--- src/rtl/pong_video_pkg.sv ---
// Shared timing defaults, playfield geometry and colour codes for the pong video path.
package pong_video_pkg;

  localparam int unsigned H_ACTIVE_DEF = 640;
  localparam int unsigned H_FP_DEF     = 16;
  localparam int unsigned H_SYNC_DEF   = 96;
  localparam int unsigned H_BP_DEF     = 48;
  localparam int unsigned V_ACTIVE_DEF = 480;
  localparam int unsigned V_FP_DEF     = 10;
  localparam int unsigned V_SYNC_DEF   = 2;
  localparam int unsigned V_BP_DEF     = 33;

  localparam int unsigned PADDLE_W_DEF = 8;
  localparam int unsigned PADDLE_H_DEF = 64;
  localparam int unsigned BALL_SZ_DEF  = 8;

  // Paddles sit PADDLE_MARGIN in from each edge; the net is NET_W wide and centred.
  localparam int unsigned LEFT_PADDLE_X = 16;
  localparam int unsigned PADDLE_MARGIN = 16;
  localparam int unsigned NET_W         = 4;

  typedef enum logic [3:0] {
    PIX_BLACK = 4'd0,
    PIX_WHITE = 4'd1
  } pix_sel_e;

  // 616 at 640 visible pixels with 8-pixel paddles.
  function automatic int unsigned right_paddle_x(input int unsigned h_active,
                                                 input int unsigned paddle_w);
    return h_active - PADDLE_MARGIN - paddle_w;
  endfunction

  // 318 at 640 visible pixels, net spans 318..321.
  function automatic int unsigned net_x_lo(input int unsigned h_active);
    return h_active / 2 - NET_W / 2;
  endfunction

  // 11-bit span test so objects hanging off the far edge never wrap back to 0.
  function automatic logic in_span(input logic [10:0] pos, input logic [10:0] start,
                                   input logic [10:0] size);
    return (pos >= start) && (pos < start + size);
  endfunction

endpackage

--- src/rtl/pong_video_timing.sv ---
// Pixel/line counters plus sync and data-enable generation, registered one clk after the counters.
module pong_video_timing
  import pong_video_pkg::*;
#(
  parameter int unsigned H_ACTIVE = H_ACTIVE_DEF,
  parameter int unsigned H_FP     = H_FP_DEF,
  parameter int unsigned H_SYNC   = H_SYNC_DEF,
  parameter int unsigned H_BP     = H_BP_DEF,
  parameter int unsigned V_ACTIVE = V_ACTIVE_DEF,
  parameter int unsigned V_FP     = V_FP_DEF,
  parameter int unsigned V_SYNC   = V_SYNC_DEF,
  parameter int unsigned V_BP     = V_BP_DEF
) (
  input  logic       clk,
  input  logic       rst,
  input  logic       pixel_en,
  output logic [9:0] hcount,
  output logic [9:0] vcount,
  output logic       visible,
  output logic       shadow_load,
  output logic       hsync,
  output logic       vsync,
  output logic       de,
  output logic       frame_start
);

  localparam int unsigned H_TOTAL = H_ACTIVE + H_FP + H_SYNC + H_BP;
  localparam int unsigned V_TOTAL = V_ACTIVE + V_FP + V_SYNC + V_BP;

  localparam logic [9:0] H_LAST   = 10'(H_TOTAL - 1);
  localparam logic [9:0] V_LAST   = 10'(V_TOTAL - 1);
  localparam logic [9:0] H_VIS    = 10'(H_ACTIVE);
  localparam logic [9:0] V_VIS    = 10'(V_ACTIVE);
  localparam logic [9:0] V_VLAST  = 10'(V_ACTIVE - 1);
  localparam logic [9:0] HS_FIRST = 10'(H_ACTIVE + H_FP);
  localparam logic [9:0] HS_LAST  = 10'(H_ACTIVE + H_FP + H_SYNC - 1);
  localparam logic [9:0] VS_FIRST = 10'(V_ACTIVE + V_FP);
  localparam logic [9:0] VS_LAST  = 10'(V_ACTIVE + V_FP + V_SYNC - 1);

  logic [9:0] hcount_q, hcount_d;
  logic [9:0] vcount_q, vcount_d;
  logic       line_end, frame_end;

  assign hcount      = hcount_q;
  assign vcount      = vcount_q;
  assign line_end    = (hcount_q == H_LAST);
  assign frame_end   = line_end && (vcount_q == V_LAST);
  assign visible     = (hcount_q < H_VIS) && (vcount_q < V_VIS);
  // Last visible pixel to first blanking line: the next frame's positions are latched here.
  assign shadow_load = pixel_en && line_end && (vcount_q == V_VLAST);

  always_comb begin
    hcount_d = hcount_q;
    vcount_d = vcount_q;
    if (pixel_en) begin
      if (line_end) begin
        hcount_d = '0;
        vcount_d = (vcount_q == V_LAST) ? '0 : vcount_q + 10'd1;
      end else begin
        hcount_d = hcount_q + 10'd1;
      end
    end
  end

  always_ff @(posedge clk or posedge rst) begin
    if (rst) begin
      hcount_q    <= '0;
      vcount_q    <= '0;
      hsync       <= 1'b1;
      vsync       <= 1'b1;
      de          <= 1'b0;
      frame_start <= 1'b0;
    end else begin
      hcount_q    <= hcount_d;
      vcount_q    <= vcount_d;
      hsync       <= !((hcount_q >= HS_FIRST) && (hcount_q <= HS_LAST));
      vsync       <= !((vcount_q >= VS_FIRST) && (vcount_q <= VS_LAST));
      de          <= visible;
      frame_start <= pixel_en && frame_end;
    end
  end

endmodule

--- src/rtl/pong_pixel_select.sv ---
// Pong playfield renderer: per-pixel hit tests against frame-latched object positions.
module pong_pixel_select
  import pong_video_pkg::*;
#(
  parameter int unsigned H_ACTIVE = H_ACTIVE_DEF,
  parameter int unsigned H_FP     = H_FP_DEF,
  parameter int unsigned H_SYNC   = H_SYNC_DEF,
  parameter int unsigned H_BP     = H_BP_DEF,
  parameter int unsigned V_ACTIVE = V_ACTIVE_DEF,
  parameter int unsigned V_FP     = V_FP_DEF,
  parameter int unsigned V_SYNC   = V_SYNC_DEF,
  parameter int unsigned V_BP     = V_BP_DEF,
  parameter int unsigned PADDLE_W = PADDLE_W_DEF,
  parameter int unsigned PADDLE_H = PADDLE_H_DEF,
  parameter int unsigned BALL_SZ  = BALL_SZ_DEF
) (
  input  logic       clk_100MHz,
  input  logic       Reset,
  input  logic       PixelEn,
  input  logic [9:0] LeftPaddleY,
  input  logic [9:0] RightPaddleY,
  input  logic [9:0] BallX,
  input  logic [9:0] BallY,
  output logic [3:0] PixelSel,
  output logic       HSync,
  output logic       VSync,
  output logic       DataEnable,
  output logic       FrameStart
);

  localparam logic [10:0] LPX  = 11'(LEFT_PADDLE_X);
  localparam logic [10:0] RPX  = 11'(right_paddle_x(H_ACTIVE, PADDLE_W));
  localparam logic [10:0] NETX = 11'(net_x_lo(H_ACTIVE));
  localparam logic [10:0] PW   = 11'(PADDLE_W);
  localparam logic [10:0] PH   = 11'(PADDLE_H);
  localparam logic [10:0] BS   = 11'(BALL_SZ);
  localparam logic [10:0] NW   = 11'(NET_W);

  logic [9:0]  hcount, vcount;
  logic        visible, shadow_load;
  logic        hsync_s1, vsync_s1, de_s1;
  logic [9:0]  lpy_q, rpy_q, bx_q, by_q;
  logic [10:0] x, y;
  logic        hit_left, hit_right, hit_ball, hit_net;
  pix_sel_e    pix_d;

  pong_video_timing #(
    .H_ACTIVE (H_ACTIVE),
    .H_FP     (H_FP),
    .H_SYNC   (H_SYNC),
    .H_BP     (H_BP),
    .V_ACTIVE (V_ACTIVE),
    .V_FP     (V_FP),
    .V_SYNC   (V_SYNC),
    .V_BP     (V_BP)
  ) u_timing (
    .clk         (clk_100MHz),
    .rst         (Reset),
    .pixel_en    (PixelEn),
    .hcount      (hcount),
    .vcount      (vcount),
    .visible     (visible),
    .shadow_load (shadow_load),
    .hsync       (hsync_s1),
    .vsync       (vsync_s1),
    .de          (de_s1),
    .frame_start (FrameStart)
  );

  assign x = {1'b0, hcount};
  assign y = {1'b0, vcount};

  always_comb begin
    hit_left  = in_span(x, LPX, PW) && in_span(y, {1'b0, lpy_q}, PH);
    hit_right = in_span(x, RPX, PW) && in_span(y, {1'b0, rpy_q}, PH);
    hit_ball  = in_span(x, {1'b0, bx_q}, BS) && in_span(y, {1'b0, by_q}, BS);
    // Dashed net: 16 lines on, 16 lines off.
    hit_net   = in_span(x, NETX, NW) && !vcount[4];
    pix_d     = PIX_BLACK;
    if (visible && (hit_left || hit_right || hit_ball || hit_net)) begin
      pix_d = PIX_WHITE;
    end
  end

  always_ff @(posedge clk_100MHz or posedge Reset) begin
    if (Reset) begin
      lpy_q      <= '0;
      rpy_q      <= '0;
      bx_q       <= '0;
      by_q       <= '0;
      PixelSel   <= PIX_BLACK;
      HSync      <= 1'b1;
      VSync      <= 1'b1;
      DataEnable <= 1'b0;
    end else begin
      if (shadow_load) begin
        lpy_q <= LeftPaddleY;
        rpy_q <= RightPaddleY;
        bx_q  <= BallX;
        by_q  <= BallY;
      end
      PixelSel   <= pix_d;
      // Extra stage lines the syncs up with the registered colour ROM output.
      HSync      <= hsync_s1;
      VSync      <= vsync_s1;
      DataEnable <= de_s1;
    end
  end

endmodule

--- config.mk ---
export PLATFORM = asap7
export DESIGN_NAME = pong_pixel_select
export DESIGN_NICKNAME = d
export VERILOG_FILES = /design/src/rtl/pong_video_pkg.sv /design/src/rtl/pong_video_timing.sv /design/src/rtl/pong_pixel_select.sv
export SDC_FILE = /design/constraint.sdc
export NUM_CORES = 1
export LEC_CHECK = 0
export BUFFER_PORTS_ARGS = -buffer_cell BUFx2_ASAP7_75t_R
export CORE_AREA = 1.2 1.2 12.2 12.4
export CORNER = BC
export CTS_CLUSTER_SIZE = 16
export DETAILED_ROUTE_END_ITERATION = 12
export DIE_AREA = 0 0 13.4 13.6
export PLACE_DENSITY = 0.81
export SYNTH_ARGS = -nofsm -noshare
export SYNTH_HDL_FRONTEND = slang
export SYNTH_SLANG_ARGS = --single-unit
--- constraint.sdc ---
# times in ps, capacitances in fF
create_clock -name clk_100MHz -period 710 [get_ports clk_100MHz]
set_input_delay 213 -clock clk_100MHz [delete_from_list [all_inputs] [get_ports clk_100MHz]]
set_output_delay 213 -clock clk_100MHz [all_outputs]
set_load 10 [all_outputs]
==> summary.txt <==
Worst setup path
  – Startpoint class of the critical path: primary input
  – CP delay by family, top: simple AND/OR/NAND/NOR gates
  – Crit Path Category: primary input to flip-flop
  – Buf+Inv Stages, Crit Path: 3
  – Critical-path top delay cell: OR3x2
  – CP Cell Sequence: BUFx2, INVx2, OR4x1, OR3x2, OR2x2, OR5x1, OR3x2, BUFx6f, NAND2x1, OA21x2
  – Critical Path AT: roughly 550 ps
  – Crit-path max cell delay: about 53 ps
  – Critical Path RT: approximately 740 ps
  – Crit path top cell by count: OR3x2
  – Worst Path Max Fanout: 58
  – Crit end category: flip-flop

Synthesis
  – Mapped Area: 70.3 um2
  – Netlist cell types: 39
  – Sequential area share after synthesis: between 30% and 40%
  – Synth Instances: roughly 520
  – Yosys top cell area share: 36.7%
  – Top FF cell, synth: DFFASRHQNx1
  – Synth async-reset ratio: 100%
  – Synth warn: 1
  – Syn avg cell area: about 0.14 um2
  – Top cells by area, synth: DFFASRHQNx1 (37%), OA21x2 (8.6%), NAND2x1 (6.6%)
  – Seq cells post-synth: 68
  – Area leader, netlist: DFFASRHQNx1

STA
  – Fin Hold WS: about 30 ps
  – Slew @ Worst Pin: 149 ps
  – Max_slew headroom: a little over half
  – Layout Skew: 2.99 ps
  – Total negative slack: 0 ps
  – Fmax: about 1900 MHz
  – Final Max Tran Viols: 0
  – Final setup viols: 0
  – Hold Vio Cnt, Final: 0
  – RSZ-0062 raised after global routing: false
  – Slack of the critical path: between 150 and 200 ps
  – Min Tclk post-route: slightly above 500 ps
  – Period utilization: between 70 and 80%

Clock tree
  – Post-CTS Setup Inserts: 0
  – TritonCTS clock tree: done
  – CTS resizes: 0
  – Num CTS Buffers: 9
  – CTS Sinks: 68
  – H-tree depth: 3
  – Latest clock arrival within the worst-skew pair: roughly 47 ps
  – Clk slew on worst S/H paths: between 15 and 20 ps
  – Root Driver: BUFx4
  – CTS Hold Bufs: 0
  – CTS max path bufs: 2

Placed design
  – IO Port Bufs: 47
  – Post-DP Area: 75.9 um2
  – Gpl congestion: roughly 0.57
  – DP HPWL: around 990 um
  – Worst slack, placed: around 180 ps

GRT
  – GRT Residual Overflow: 0
  – GRT Overall Usage: 8.89%
  – Largest net degree at the start of global routing: slightly below 60
  – Vias in the first global route: about 4,700
  – First-pass GRT wire length: approximately 2100 um

Cells and area
  – Proportion of layout cells with a drive suffix above 1: between 30% and 40%
  – Area Growth Syn to Fin: 10.8%
  – Finished layout cell area: 77.9 um2
  – Final core utilization: 66.1%
  – Final Net Count: about 650
  – ANT cells: 0
  – Filler Cell Count: about 640

Job
  – Max-cap viol count: 0

Power
  – Pwr Density: around 6000 nW/um2
  – VDD IR max: about 2.9 mV
  – LEAKAGE: approximately 44 nW

Floorplanning
  – Die H: around 14 um
  – Starting Density: 59.7%
  – Die ar.: roughly 180 um2
  – IO Pins: between 50 and 60
  – Core area: between 100 and 150 um2
  – Cell Rows: 40
  – Die W: between 10 and 15 um

Status
  – Status: completed

Hold path
  – Tightest Hold Check Type: flip-flop to flip-flop

Route
  – Post-DRT Antenna Nets: 0
  – DRT iter0 DRCs: between 100 and 150
  – Avg WL per Cell: around 1.9 um
  – Pre-Repair DR Iteration Count: 4
  – Detail-routed via count per cell: just over 7
  – Routed vias: approximately 5,000
  – DRC viols: 0
  – WL final: around 1300 um
-- where the power goes --
part / internal [mW] / switching [mW]
combinational: 0.0891 / 0.0654
clock: 0.0679 / 0.0513
sequential: 0.147 / 0.0427
-- cell usage in the layout (no fill, tap or decap), types with 17 or more instances in the layout --
cell / n
TIEHIx1: 68
AO21x1: 22
INVx1: 54
BUFx2: 48
OA21x2: 59
OR3x1: 22
DFFASRHQNx1: 68
NAND2x1: 53
MAJx2: 21
AND2x2: 17
-- layer usage --
metal / GRT usage [%] / part of all wire, % / routed length [um] / up-vias
M1: - / - / - / 1903
M2: 20.7 / 37 / 474 / 2750
M3: 17.6 / 49 / 637 / 322
M4: 2.22 / 11 / 137 / 36
M5: 3.05 / 3.1 / 40 / 0
M6: 0 / 0 / 0 / 0
M7: 0 / 0 / 0 / -
-- cells by family after synthesis --
family	synth area share (%)
simple gates	19.9
buf+inv	8.40
compound gates	23.7
other cells	0.124
flops	36.7
xor+xnor	7.32
fa+ha+maj	3.92
-- final timing paths --
check	startpoint	endpoint	slack [ps]	cells past startpoint
min	u_timing.vsync$_DFF_PP1_	VSync$_DFF_PP1_	30	1
max in group asynchronous	Reset	HSync$_DFF_PP1_	420	3
min reg2reg	u_timing.vsync$_DFF_PP1_	VSync$_DFF_PP1_	30	1
min in group asynchronous	Reset	by_q[8]$_DFFE_PP0P_	181	2
max	PixelEn	rpy_q[5]$_DFFE_PP0P_	192	10
max reg2reg	u_timing.hcount[1]$_DFFE_PP0P_	rpy_q[5]$_DFFE_PP0P_	317	8
-- cells in the mapped netlist (10+ instances only) --
master and number:
OR3x1 23, XNOR2x2 16, BUFx2 26, INVx1 55, OAI21x1 10, NOR2x1 16, AND2x2 17, OR4x1 11
NAND2x1 53, AO21x1 22, XOR2x2 15, OA211x2 15, MAJx2 21, OR2x2 10, AND3x1 10, DFFASRHQNx1 68
OA21x2 59
-- worst reg2reg max path, stage by stage (launching register included) --
cell and delay (ps):
DFFASRHQNx1 55, OR4x1 41, OR3x2 35, OR2x2 27
OR5x1 45, OR3x2 54, BUFx6f 34, NAND2x1 70
OA21x2 19
-- registers in the layout, summed over array words and instances (netlist names) --
register,flops
u_timing.hsync,1
lpy_q,10
u_timing.hcount,10
rpy_q,10
bx_q,10
DataEnable,1
HSync,1
u_timing.vsync,1
u_timing.vcount,10
by_q,10
PixelSel,1
VSync,1
u_timing.de,1
u_timing.frame_start,1
-- final cells by class --
class | count | area (um2) | area share, %
tie cells | 71 | 3.11 | 3.99
flip-flops and latches | 68 | 25.8 | 33.1
well taps | 80 | 2.33 | 2.99
clock inverters | 2 | 0.146 | 0.187
multi-input cells | 354 | 38.5 | 49.5
repair buffers | 49 | 3.66 | 4.70
inverters | 56 | 2.48 | 3.18
clock buffers | 14 | 1.87 | 2.40
-- through the flow --
step                std cells  power (mW)
floorplan                 584       0.333
global placement          678       0.342
detailed placement        678       0.347
CTS                       694       0.464
global route              694       0.479
finish                    694       0.464
Note: power is estimated with default switching activity, not from simulation.
